## src/rtl/spi_latency_reader.sv

```systemverilog
// -----------------------------------------------------------------------------
// spi_latency_reader
//
// Purpose: services a latency target over an interrupt / interrupt_ack
// handshake and then reads two 32-bit latency counts from it with one
// 8-byte SPI frame (mode 3, MSB first within a byte, little-endian bytes).
// After reset, a single throw-away 1-byte SPI transfer is performed first.
//
// Handshake: the target raises interrupt. After ACK_DELAY cycles we raise
// interrupt_ack. The target drops interrupt. GAP cycles later the SPI
// frame runs. interrupt_ack stays high until the frame has been
// consumed (DONE), or until TIMEOUT expires while interrupt is still high.
// A new interrupt is not accepted until 2 cycles after interrupt_ack falls.
//
// Ports:
//   clk, rst         system clock; asynchronous active-high reset
//   interrupt        request from target (2-flop synchronized)
//   interrupt_ack    acknowledge to target
//   SCK/SSEL/MOSI    SPI master outputs (SCK idles high, SSEL active low)
//   MISO             SPI data in (2-flop synchronized)
//   int_ack_latency  bytes 0..3 of the last complete frame
//   spi_latency      bytes 4..7 of the last complete frame
//   result_valid     one-cycle pulse when both results load
//   timeout_err      sticky ack-timeout flag
//   busy             high whenever the FSM is not in WAIT_INT
//   state_dbg        current FSM state encoding
// -----------------------------------------------------------------------------
module spi_latency_reader #(
   parameter int CLK_DIV   = 16,
   parameter int ACK_DELAY = 100,
   parameter int GAP       = 32,
   parameter int TIMEOUT   = 1000000
) (
   input  logic        clk,
   input  logic        rst,
   input  logic        interrupt,
   output logic        interrupt_ack,
   output logic        SCK,
   output logic        SSEL,
   output logic        MOSI,
   input  logic        MISO,
   output logic [31:0] int_ack_latency,
   output logic [31:0] spi_latency,
   output logic        result_valid,
   output logic        timeout_err,
   output logic        busy,
   output logic [2:0]  state_dbg
);

   localparam logic [2:0] S_DUMMY    = 3'd0;
   localparam logic [2:0] S_WAIT_INT = 3'd1;
   localparam logic [2:0] S_ACK_DLY  = 3'd2;
   localparam logic [2:0] S_ACK_HOLD = 3'd3;
   localparam logic [2:0] S_GAP_W    = 3'd4;
   localparam logic [2:0] S_XFER     = 3'd5;
   localparam logic [2:0] S_DONE     = 3'd6;

   localparam logic [1:0] PH_LEAD  = 2'd0;
   localparam logic [1:0] PH_LOW   = 2'd1;
   localparam logic [1:0] PH_HIGH  = 2'd2;
   localparam logic [1:0] PH_TRAIL = 2'd3;

   localparam logic [7:0]  DIV_LAST = 8'(CLK_DIV - 1);
   localparam logic [31:0] ACK_LAST = 32'(ACK_DELAY - 1);
   localparam logic [31:0] TO_LAST  = 32'(TIMEOUT - 1);
   localparam logic [31:0] GAP_LAST = 32'((GAP > 1) ? GAP - 1 : 1);

   logic [2:0]  state;
   logic [31:0] cnt;
   logic [1:0]  hold_cnt;
   logic        int_m, int_s;
   logic        miso_m, miso_s;

   logic        frame_active;
   logic [1:0]  phase;
   logic [7:0]  div_cnt;
   logic [6:0]  bit_cnt;
   logic [6:0]  bit_last;
   logic [63:0] shift_reg;
   logic        frame_start;
   logic        frame_done;

   assign MOSI      = 1'b0;
   assign busy      = (state != S_WAIT_INT);
   assign state_dbg = state;

   // Two-flop synchronizers for the asynchronous inputs.
   always_ff @(posedge clk or posedge rst) begin
      if (rst) begin
         int_m  <= 1'b0;
         int_s  <= 1'b0;
         miso_m <= 1'b0;
         miso_s <= 1'b0;
      end else begin
         int_m  <= interrupt;
         int_s  <= int_m;
         miso_m <= MISO;
         miso_s <= miso_m;
      end
   end

   // The GAP_W exit and the frame start happen on the same edge, so SSEL
   // falls exactly GAP cycles after the synchronized interrupt falls
   // (ACK_HOLD already accounts for one of those cycles by preloading cnt).
   assign frame_start = ((state == S_DUMMY) && !frame_active) ||
                        ((state == S_GAP_W) && (cnt >= GAP_LAST));
   assign frame_done  = frame_active && (phase == PH_TRAIL) && (div_cnt == DIV_LAST);
   assign bit_last    = (state == S_XFER) ? 7'd63 : 7'd7;

   // SPI frame engine: lead-in (SCK high), N x (low half, high half), trail.
   always_ff @(posedge clk or posedge rst) begin
      if (rst) begin
         frame_active <= 1'b0;
         phase        <= PH_LEAD;
         div_cnt      <= 8'd0;
         bit_cnt      <= 7'd0;
         SCK          <= 1'b1;
         SSEL         <= 1'b1;
         shift_reg    <= 64'd0;
      end else if (frame_start) begin
         frame_active <= 1'b1;
         phase        <= PH_LEAD;
         div_cnt      <= 8'd0;
         bit_cnt      <= 7'd0;
         SCK          <= 1'b1;
         SSEL         <= 1'b0;
      end else if (frame_active) begin
         if (div_cnt != DIV_LAST) begin
            div_cnt <= div_cnt + 8'd1;
         end else begin
            div_cnt <= 8'd0;
            case (phase)
               PH_LEAD: begin
                  phase <= PH_LOW;
                  SCK   <= 1'b0;
               end
               PH_LOW: begin
                  phase <= PH_HIGH;
                  SCK   <= 1'b1;
               end
               PH_HIGH: begin
                  // Last clk of the high half: capture the bit.
                  shift_reg <= {shift_reg[62:0], miso_s};
                  if (bit_cnt == bit_last) begin
                     phase <= PH_TRAIL;
                  end else begin
                     bit_cnt <= bit_cnt + 7'd1;
                     phase   <= PH_LOW;
                     SCK     <= 1'b0;
                  end
               end
               default: begin
                  frame_active <= 1'b0;
                  phase        <= PH_LEAD;
                  SSEL         <= 1'b1;
               end
            endcase
         end
      end
   end

   // Control FSM.
   always_ff @(posedge clk or posedge rst) begin
      if (rst) begin
         state           <= S_DUMMY;
         cnt             <= 32'd0;
         hold_cnt        <= 2'd0;
         interrupt_ack   <= 1'b0;
         int_ack_latency <= 32'd0;
         spi_latency     <= 32'd0;
         result_valid    <= 1'b0;
         timeout_err     <= 1'b0;
      end else begin
         result_valid <= 1'b0;
         case (state)
            S_DUMMY: begin
               if (frame_done) state <= S_WAIT_INT;
            end
            S_WAIT_INT: begin
               if (hold_cnt != 2'd0) begin
                  hold_cnt <= hold_cnt - 2'd1;
               end else if (int_s) begin
                  cnt   <= 32'd0;
                  state <= S_ACK_DLY;
               end
            end
            S_ACK_DLY: begin
               if (cnt == ACK_LAST) begin
                  interrupt_ack <= 1'b1;
                  cnt           <= 32'd0;
                  state         <= S_ACK_HOLD;
               end else begin
                  cnt <= cnt + 32'd1;
               end
            end
            S_ACK_HOLD: begin
               if (!int_s) begin
                  cnt   <= 32'd1;
                  state <= S_GAP_W;
               end else if (cnt == TO_LAST) begin
                  timeout_err   <= 1'b1;
                  interrupt_ack <= 1'b0;
                  hold_cnt      <= 2'd2;
                  state         <= S_WAIT_INT;
               end else begin
                  cnt <= cnt + 32'd1;
               end
            end
            S_GAP_W: begin
               if (cnt >= GAP_LAST) state <= S_XFER;
               else                 cnt   <= cnt + 32'd1;
            end
            S_XFER: begin
               if (frame_done) state <= S_DONE;
            end
            S_DONE: begin
               // Byte k of the frame sits at shift_reg[63-8k -: 8].
               int_ack_latency <= {shift_reg[39:32], shift_reg[47:40],
                                   shift_reg[55:48], shift_reg[63:56]};
               spi_latency     <= {shift_reg[7:0],   shift_reg[15:8],
                                   shift_reg[23:16], shift_reg[31:24]};
               result_valid    <= 1'b1;
               interrupt_ack   <= 1'b0;
               hold_cnt        <= 2'd2;
               state           <= S_WAIT_INT;
            end
            default: state <= S_DUMMY;
         endcase
      end
   end

endmodule

```

## config.mk

```make
export PLATFORM = ihp-sg13g2
export DESIGN_NAME = spi_latency_reader
export DESIGN_NICKNAME = d
export VERILOG_FILES = /design/src/rtl/spi_latency_reader.sv
export SDC_FILE = /design/constraint.sdc
export NUM_CORES = 1
export LEC_CHECK = 0
export BUFFER_PORTS_ARGS = -buffer_cell sg13g2_buf_2
export CAP_MARGIN = 25
export CORE_UTILIZATION = 43
export CTS_CLUSTER_SIZE = 7
export DETAILED_ROUTE_END_ITERATION = 7
export GPL_TIMING_DRIVEN = 0
export PLACE_DENSITY_LB_ADDON = 0.2
export SYNTH_ARGS = -nofsm -noshare
export SYNTH_HDL_FRONTEND = slang
export SYNTH_SLANG_ARGS = --single-unit
```

## constraint.sdc

```tcl
create_clock -name clk -period 7.38 [get_ports clk]
set_input_delay 1.476 -clock clk [delete_from_list [all_inputs] [get_ports clk]]
set_output_delay 1.476 -clock clk [all_outputs]
set_load 0.03 [all_outputs]
```

Word level (Yosys, flattened, before mapping)

Cells that the tools add are included.

Register bits after elaboration: 192
Bits of input ports: 4
Logic and storage cells: 135
Output and inout bits: 74

$add $sub $neg: 4
Bitwise gates (word level): 2
Equality and inequality tests: 31
Order comparisons: 1
Reductions and logical operators: 26
Muxes and demuxes: 52

Operators with widths:

| operator                | count |
|---|---|
| $mux W32                | 6 |
| $pmux W32 S4            | 1 |
| $mux W7                 | 5 |
| $add A32 B1 Y32 const B | 1 |
| $eq A32 B20 Y1 const B  | 1 |
| $eq A32 B7 Y1 const B   | 1 |
| $ge A32 B5 Y1 const B   | 1 |
| $mux W3                 | 8 |
| $mux W8                 | 3 |
| $ne A2 B2 Y1 const B    | 11 |
| $pmux W3 S7             | 1 |
| $reduce_and A4 Y1       | 5 |
| $mux W1                 | 16 |
| $mux W2                 | 7 |
| $pmux W2 S3             | 2 |
| $eq A3 B3 Y1 const B    | 3 |
| $ne A3 B3 Y1 const B    | 3 |
| $add A8 B1 Y8 const B   | 1 |
| $eq A8 B4 Y1 const B    | 1 |
| $ne A8 B4 Y1 const B    | 1 |
| $reduce_bool A4 Y1      | 2 |
| $add A7 B1 Y7 const B   | 1 |
| $eq A7 B6 Y1            | 1 |
| $reduce_and A7 Y1       | 1 |
| other kinds (21)        | 33 |

Longest topological paths before layout

Gate-level depths: netlist (run 1).

Depth in word-level cells: 8
Mapped depth: 10

Worst setup path before layout (run 1)

Ideal clock, no wire load.

Kind: register to output
From: register state[2], in the netlist state_dbg[2]
To: output port busy
Arrival: 0.766 ns
Data required time: 5.904 ns
Path slack: 5.138 ns
Cell stages (with the launch flop): 4
Buffers on the path: 1
Cell sequence: dfrbpq_1 -> buf_1 -> nor2_1 -> nand2b_1

Cells in the longest elaborated chain, start to end: 1

Ends and longest elaborated chain:

| element                  | line | RTL |
|---|---|---|
| start: declaration       | 68   | `logic [2:0] state;` |
| start signal: assignment | 165  | `state <= S_DUMMY;` |
| start signal: assignment | 177  | `if (frame_done) state <= S_WAIT_INT;` |
| start signal: assignment | 184  | `state <= S_ACK_DLY;` |
| $ne A3 B1 Y1             | 84   | `assign busy = (state != S_WAIT_INT);` |
| end: declaration         | 46   | `output logic busy,` |

No other way between the ends.

Worst setup path in the final report (run 1)

Same ends and word-level chain as after synthesis.

==> results.cfg, run 1 <==
[finish]
final_cell_area_um2 = 17900
area_growth_pct = 17.2
insertedDiodeCount = 0
fill_cells = 1877
final_cell_mix = 192 x dfrbpq_1, 131 x mux2_1, 92 x buf_1
drive_gt1_share_pct = 16.9
final_common_cell = dfrbpq_1
utilization_pct = 51.4
layout.nets = 868
largest_reg_flops = 64

[clock_tree]
htreeDepth = 5
cts_resized = 0
numClockSinks = 192
numCtsBuffers = 49
clk_latency_ns = 0.38
clk_pin_slew_ns = 0.03
clock_path_buffers = 3
hold_buffers = 0
post-cts-setup-buffers = 0
cts_root_buffer = buf_8
cts_tree = done

[synth]
ys.flop_type = dfrbpq_1
yosysTopAreaCell = dfrbpq_1
syn_area_um2 = 15200
synth_top_area_share_pct = 61.7
synth-seq-cells = 192
synth_cell_type_count = 34
synthCells = 677
seq_area_frac_synth_pct = 61.7
yosys_warnings = 1
synth_nets = 681
synth.avg_cell_area_um2 = 22.5
synthTopCellsByArea = dfrbpq_1 62%, mux2_1 16%, a21oi_1 2.3%

[detailed_routing]
wl_per_cell_um = 29.7
vias = 5675
wl_um = 25600
antenna_left = 0
drt_iter0_drc = 262
viasPerCell = 6.58
firstDrtPassIters = 4
drc = 0

[job]
max_cap_viol_count = 0

[power]
p_leak_nw = 1180
p_per_area_nw_per_um2 = 133
ir_drop_mv = 1.81

[floorplan]
initial_core_util_pct = 43.8
dieArea_um2 = 49900
coreArea_um2 = 34800
boundaryPins = 78
fp-row-count = 49
die_w_um = 223
fp.dieH_um = 223
taps = 0

[global_routing]
grt_overflow = 0
grt_pass1_wl_um = 41500
grt_usage_pct = 6.96
grt_pass1_vias = 6020
grt_antenna_before_repair = 0
grt_max_degree = 17

[timing]
post-route-period-util_pct = 37.9
fanout_violations = 1
slew_viol_final = 0
max_freq_ghz = 0.358
worst_pin_slew_ns = 0.345
finalSetupTns_ns = 0
hold_viol = 0
setup_viol = 0
hold_slack_ns = 0.192
final.setup_skew_ns = 0.0181
fin_crit_ns = 2.79
relSlewSlack_pct = 86.3
rsz0062_at_grt = no

[critical_path]
slowest_delay_ns = 0.20
crit_type = flop to output port
arrival_ns = 1.32
crit_path_end_kind = output port
crit_top_cell = buf_1
cp_max_fo = 8
cp.required_ns = 5.90
worstPathCellList = buf_1 > buf_1 > nor2_1 > nand2b_1 > buf_2
slowest_stage = dfrbpq_1
start_kind = flop

[outcome]
status = complete, but fails checks
violations = max-fanout violations

[placed_design]
io_buffers = 76
place.gp.congestion = 0.502
dpl-instance-area_um2 = 16400
hpwl_um = 19200

[hold_path]
hp-class = flop to flop
==> final cells by class <==
class,count,area (µm²),area share [%]
sequential,192,9410,52.6
multi-input combinational,423,5290,29.6
clock buffer,49,1500,8.42
timing repair buffer,136,1120,6.29
buffer,45,457,2.56
inverter,16,87.1,0.487
tie,1,7.26,0.0406
==> worst max-delay path: cells and delay by family (launching register included) <==
family | cells | cell delay, ns
DFF | 1 | 0.20
buffers and inverters | 3 | 0.43
and+or+nand+nor | 2 | 0.32
==> synthesized netlist by cell type (3+ instances only) <==
library cell / number
dfrbpq_1: 192
nor2_1: 37
xnor2_1: 5
buf_8: 7
nand3b_1: 5
nor3_1: 9
nand2_1: 27
buf_1: 32
and4_1: 3
nor4_1: 9
and3_2: 3
mux2_1: 131
o21ai_1: 36
nand3_1: 20
a21oi_1: 38
nor2b_1: 7
inv_1: 16
and3_1: 6
nand2b_1: 7
and2_1: 14
a21o_1: 6
buf_2: 5
or3_1: 15
xor2_1: 16
nand4_1: 18
nor4_2: 3
==> where the power goes <==
part,switching [mW],internal [mW]
Sequential,0.000306,1.40
Combinational,0.0155,0.00342
Clock,0.310,0.643
Total,0.326,2.05
==> metrics by stage <==
| step | worst slack (ns) | instances | power (mW) |
|---|---|---|---|
| 6_report | 4.59 | 862 | 2.38 |
| 5_1_grt | 4.48 | 862 | 2.44 |
| 4_1_cts | 4.56 | 862 | 2.39 |
| 3_5_place_dp | 4.65 | 813 | 1.44 |
| 3_3_place_gp | 1.22 | 753 | 1.45 |
| 2_1_floorplan | 2.44 | 677 | 1.44 |
==> logic make-up after synthesis <==
| kind of cell | after synthesis | share of synthesized area [%] |
|---|---|---|
| AO/OA/AOI/OAI | 84 | 5.26 |
| XOR/XNOR | 21 | 2.00 |
| buffers and inverters | 61 | 3.57 |
| flip-flops | 192 | 61.7 |
| multiplexers | 131 | 15.6 |
| other | 1 | 0.0476 |
| AND/OR/NAND/NOR | 187 | 11.8 |
==> final timing paths <==
path	startpoint	to	slack (ns)	depth (start not counted)
setup / recovery	state_dbg[2]$_DFFE_PP0P_	busy	4.59	5
hold / removal	int_m$_DFF_PP0_	int_s$_DFF_PP0_	0.19	0
setup reg to reg	cnt[8]$_DFFE_PP0P_	shift_reg[13]$_DFFE_PP0P_	5.10	11
hold reg to reg	int_m$_DFF_PP0_	int_s$_DFF_PP0_	0.19	0
max in group asynchronous	rst	cnt[4]$_DFFE_PP0P_	5.10	6
min in group asynchronous	rst	shift_reg[63]$_DFFE_PP0P_	1.60	4
==> metal layers <==
| layer | track usage, % | share of wire (%) | wire, µm | up-vias |
|---|---|---|---|---|
| Metal1 | - | - | - | 2926 |
| Metal5 | 0 | 0 | 0 | - |
| Metal2 | 18.4 | 56 | 14300 | 2660 |
| Metal4 | 0 | 2.0 | 520 | 0 |
| Metal3 | 10.4 | 42 | 10800 | 89 |
Note: power is estimated with default switching activity, not from simulation.
==> run 2: changes to the inputs <==
==> constraint.sdc (replaced) <==
create_clock -name clk -period 2.3 [get_ports clk]
set_input_delay 0.46 -clock clk [delete_from_list [all_inputs] [get_ports clk]]
set_output_delay 0.46 -clock clk [all_outputs]
set_load 0.03 [all_outputs]
==> run 2 against run 1 <==
Compared with the run above: the run still ends with max-fanout violations unresolved; register-to-register slack worse by 4.9 ns; first-iteration DRC count increased by 6.5%; clock power rose to 3.2 times the previous value; die area unchanged; cell area is essentially flat; critical path type is now flop to flop; critical endpoint is now shift_reg[12]$_DFFE_PP0P_.
==> results.cfg, run 2 (synthesis gave the netlist of run 1 again) <==
[power]
p_seq_share_pct = 59.1
power_frac_comb_pct = 0.8
total_power_mw = 7.63
p_int_mw = 6.58
p_per_area_nw_per_um2 = 427
pwr-share-clk_pct = 40.1
ir_drop_mv = 5.20
p_leak_nw = 1190
switchingPower_mw = 1.05
sw_frac_of_total_pct = 13.8

[placed_design]
io_buffers = 76
place.gp.congestion = 0.495
hpwl_um = 18900

[detailed_routing]
wl_metal4_um = 415
drc = 0
drt_iter0_drc = 279
wl_um = 25300
vias = 5616
antenna_left = 0
firstDrtPassIters = 4
viasPerCell = 6.52
metal2Wirelength_um = 14100
top_layer = Metal4
metal3_length_um = 10800
wl_per_cell_um = 29.4

[floorplan]
coreArea_um2 = 34800
taps = 0
fp-row-count = 49
initial_core_util_pct = 43.8
die_w_um = 223
boundaryPins = 78
dieArea_um2 = 49900
fp.dieH_um = 223

[finish]
insertedDiodeCount = 0
drive_gt1_share_pct = 17.3
final_common_cell = dfrbpq_1
area_growth_pct = 17.3
final_cell_mix = 192 x dfrbpq_1, 131 x mux2_1, 90 x buf_1
layout.nets = 867
largest_reg_flops = 64

[clock_tree]
post-cts-setup-buffers = 0
clk_pin_slew_ns = 0.03
clock_path_buffers = 3
hold_buffers = 0
cts_root_buffer = buf_8
numClockSinks = 192
clk_latency_ns = 0.38
cts_tree = done
numCtsBuffers = 49
htreeDepth = 5

[timing]
final.setup_skew_ns = 0.0138
setup_viol = 0
worst_pin_slew_ns = 0.304
rsz0062_at_grt = no
fin_crit_ns = 2.09
slew_viol_final = 0
post-route-period-util_pct = 90.8
hold_viol = 0
relSlewSlack_pct = 87.9
max_freq_ghz = 0.479
fanout_violations = 1
finalSetupTns_ns = 0

[global_routing]
grt_usage_pct = 6.83
grt_pass1_wl_um = 40900
grt_overflow = 0
grt_antenna_before_repair = 0
grt_pass1_vias = 5894
grt_max_degree = 17

[critical_path]
crit_path_end_kind = flop
ff2ff_path_depth = 12
arrival_ns = 2.34
worstPathCellList = buf_4 > nor4_1 > and3_2 > and2_1 > buf_2 > a221oi_1 > or4_1 > buf_8 > buf_2 > buf_8 > buf_1 > mux2_1
crit_type = flop to flop
slowest_delay_ns = 0.25
crit_family = simple AND/OR/NAND/NOR gates
cp.required_ns = 2.55
slowest_stage = or4_1
path_depth = 12
start_kind = flop
cp_num_buf_inv = 6
cp_max_fo = 8

[outcome]
violations = max-fanout violations
status = complete, but fails checks

[hold_path]
hp-class = primary input to flop
hold_depth = 1

[job]
max_cap_viol_count = 0
-- run 2: cell count changes in the layout (fill, tap and decap cells not counted) --
cell / before / now
nor4_1: 9 / 8
buf_2: 81 / 82
buf_1: 92 / 90
inv_4: 0 / 1
nor4_2: 3 / 4
inv_1: 16 / 15
-- run 2: metal layers --
layer | vias to the layer above | global-route usage [%]
Metal4 | 0 | 0.00872
Metal5 | - | 0
Metal1 | 2913 | -
Metal3 | 73 | 10.2
Metal2 | 2630 | 18.0
-- run 2: final cells by class --
cell class              instances  area [µm²]
tie cells                       1        7.26
flip-flops and latches        192        9410
inverters                      16        92.5
repair buffers                135        1120
clock buffers                  49        1500
multi-input cells             423        5300
fillers                      1834       16900
plain buffers                  45         457
-- run 2: power groups by stage --
| stage | combinational (mW) | sequential (mW) | clock (mW) |
|---|---|---|---|
| 2_1_floorplan | 0.0341 | 4.55 | 0 |
| 3_3_place_gp | 0.0463 | 4.55 | 0 |
| 3_5_place_dp | 0.0626 | 4.55 | 0 |
| 4_1_cts | 0.0631 | 4.51 | 3.11 |
| 5_1_grt | 0.0687 | 4.50 | 3.24 |
| 6_report | 0.0610 | 4.51 | 3.06 |
-- run 2: path summary, 6_finish.rpt --
path                                     start                          end  slack [ns]
setup / recovery           cnt[24]$_DFFE_PP0P_    shift_reg[12]$_DFFE_PP0P_        0.21
hold / removal                       interrupt              int_m$_DFF_PP0_        0.18
setup reg to reg           cnt[24]$_DFFE_PP0P_    shift_reg[12]$_DFFE_PP0P_        0.21
hold reg to reg                int_m$_DFF_PP0_              int_s$_DFF_PP0_        0.19
max in group asynchronous                  rst    shift_reg[27]$_DFFE_PP0P_        1.05
min in group asynchronous                  rst  spi_latency[18]$_DFFE_PP0P_        0.67
-- run 2: timing repair --
item                                    4_1_cts  5_1_grt
gates resized for setup                       0        2
hold endpoints to repair                      0        0
endpoints found under the setup margin        0       32
-- run 2: metrics by stage --
stage	utilization (%)	instances	cell area, µm²	hold WS, ns	worst slack [ns]
floorplan	-	677	15200	0.184	0.790
CTS	51.4	861	17900	0.163	0.0259
global placement	45.8	753	15900	0.184	0.326
detailed placement	47.1	812	16400	0.184	0.0357
finish	51.4	861	17900	0.181	0.211
global route	51.4	861	17900	0.148	0.0739
==> run 3: changes to the inputs <==
--- a/config.mk
+++ b/config.mk
@@ -8,10 +8,12 @@
 export BUFFER_PORTS_ARGS = -buffer_cell sg13g2_buf_2
 export CAP_MARGIN = 25
 export CORE_UTILIZATION = 43
+export CTS_BUF_LIST = sg13g2_buf_4 sg13g2_buf_8 sg13g2_buf_16
 export CTS_CLUSTER_SIZE = 7
 export DETAILED_ROUTE_END_ITERATION = 7
 export GPL_TIMING_DRIVEN = 0
 export PLACE_DENSITY_LB_ADDON = 0.2
+export SETUP_SLACK_MARGIN = 0.5
 export SYNTH_ARGS = -nofsm -noshare
 export SYNTH_HDL_FRONTEND = slang
 export SYNTH_SLANG_ARGS = --single-unit
==> run 3 against run 2 <==
Compared with the run above: the flow still finishes with violations (max-fanout violations); cell count is 1.7% higher; sequential power hardly changed; non-clock buffer count is 15 higher; sequential share of layout area is 1.3 points lower; maximum frequency is 19% higher; routed wire length is 1.9% higher; clock power hardly changed; via count is 1.4% higher; cell area is 2.6% higher; clock skew is 0.00091 ns lower; core utilization is 1.3 points higher; critical path type unchanged; largest cell class unchanged; largest power group unchanged.
==> results.cfg, run 3 (synthesis gave the netlist of run 1 again) <==
[outcome]
status = complete, but fails checks
violations = max-fanout violations

[critical_path]
slowest_stage = or4_1
cp_max_fo = 8
rrSetupSlack_ns = 0.55
ff2ff_path_depth = 12
crit_top_cell = buf_8
crit_path_end_kind = flop
slowest_delay_ns = 0.25
crit_type = flop to flop
arrival_ns = 2.00
worstPathCellList = buf_8 > nor4_2 > and3_2 > and2_1 > buf_8 > a221oi_1 > or4_1 > buf_8 > buf_16 > buf_8 > buf_16 > mux2_1
cp.required_ns = 2.55
start_kind = flop

[floorplan]
initial_core_util_pct = 43.8
dieArea_um2 = 49900
fp.dieH_um = 223
taps = 0
fp-row-count = 49
coreArea_um2 = 34800
die_w_um = 223
boundaryPins = 78

[power]
p_per_area_nw_per_um2 = 416
ir_drop_mv = 5.23
p_leak_nw = 1170

[timing]
fanout_violations = 1
slew_viol_final = 0
final.setup_skew_ns = 0.0129
relSlewSlack_pct = 87.4
worst_pin_slew_ns = 0.315
post-route-period-util_pct = 76.1
hold_viol = 0
rsz0062_at_grt = yes
setup_viol = 0
fin_crit_ns = 1.75
max_freq_ghz = 0.572
finalSetupTns_ns = 0

[finish]
area_growth_pct = 20.4
final-instance-count-excl-fill = 876
insertedDiodeCount = 0
final_cell_mix = 190 x dfrbpq_1, 131 x mux2_1, 90 x buf_2
final_cell_area_um2 = 18300
layout.nets = 882
drive_gt1_share_pct = 20.0
final_common_cell = dfrbpq_1
utilization_pct = 52.8
largest_reg_flops = 64

[detailed_routing]
viasPerCell = 6.50
drc = 0
drt_iter0_drc = 310
wl_um = 25800
antenna_left = 0
vias = 5695
firstDrtPassIters = 4
wl_per_cell_um = 29.5

[hold_path]
hold_depth = 1
hp-class = primary input to flop

[clock_tree]
clk_latency_ns = 0.37
numClockSinks = 192
numCtsBuffers = 49
cts_root_buffer = buf_8
clk_pin_slew_ns = 0.03
htreeDepth = 5
cts_tree = done
clock_path_buffers = 3

[placed_design]
place_inst = 812
place.gp.congestion = 0.495
hpwl_um = 18900
io_buffers = 76
dpl-instance-area_um2 = 16400

[global_routing]
grt_max_degree = 17
grt_antenna_before_repair = 0
grt_pass1_wl_um = 41000
grt_usage_pct = 6.85
grt_pass1_vias = 5922
grt_overflow = 0

[job]
max_cap_viol_count = 0
[run 3: cell count changes in the layout (fill, tap and decap cells not counted), moves of 3 or more]
cell and delta:
buf_4 +3, buf_16 +7, buf_2 +8, buf_1 -4
[run 3: where the power goes]
part	switching (mW)	total [mW]	internal, mW
Clock	1.00	3.06	2.06
Combinational	0.0504	0.0614	0.0109
Sequential	0.00107	4.51	4.51
Total	1.05	7.63	6.58
[run 3: critical path: cells and delay by family, from the launching register on]
family | cells | cell delay, ns
mux | 1 | 0.13
buf+inv | 6 | 0.50
simple gates | 4 | 0.71
flops | 1 | 0.18
compound gates | 1 | 0.10
[run 3: per-layer routing]
metal | vias up | global-route usage (%) | wire length [µm]
Metal2 | 2658 | 18.0 | 14400
Metal4 | 0 | 0.00872 | 538
Metal1 | 2947 | - | -
Metal3 | 90 | 10.2 | 10900
Metal5 | - | 0 | 0
[run 3: cell type report]
cell class	count	area [µm²]
Multi-Input combinational cell	423	5330
Inverter	16	92.5
Buffer	45	532
Fill cell	1807	16400
Tie cell	1	7.26
Timing Repair Buffer	150	1470
Clock buffer	49	1500
Sequential cell	192	9410
[run 3: final timing paths]
kind	from	endpoint
min in group asynchronous	rst	spi_latency[23]$_DFFE_PP0P_
hold / removal	interrupt	int_m$_DFF_PP0_
setup reg to reg	cnt[23]$_DFFE_PP0P_	shift_reg[52]$_DFFE_PP0P_
max in group asynchronous	rst	shift_reg[27]$_DFFE_PP0P_
hold reg to reg	int_m$_DFF_PP0_	int_s$_DFF_PP0_
setup / recovery	cnt[23]$_DFFE_PP0P_	shift_reg[52]$_DFFE_PP0P_
[run 3: timing repair]
item / in CTS / in global routing
gates resized for setup: 16 / 31
setup endpoints to repair: 102 / 103
endpoints found under the hold margin: 0 / 0
setup buffers: 4 / 11
pin swaps: 6 / 7
hold buffers: 0 / 0
[run 3: metrics by stage]
stage                     hold slack [ns]  worst slack, ns  total power [mW]
after floorplan                     0.184            0.790              4.58
after global placement              0.184            0.326              4.60
after detailed placement            0.184           0.0357              4.61
after CTS                           0.163            0.519              7.68
after global routing                0.148            0.451              7.82
final                               0.183            0.550              7.63
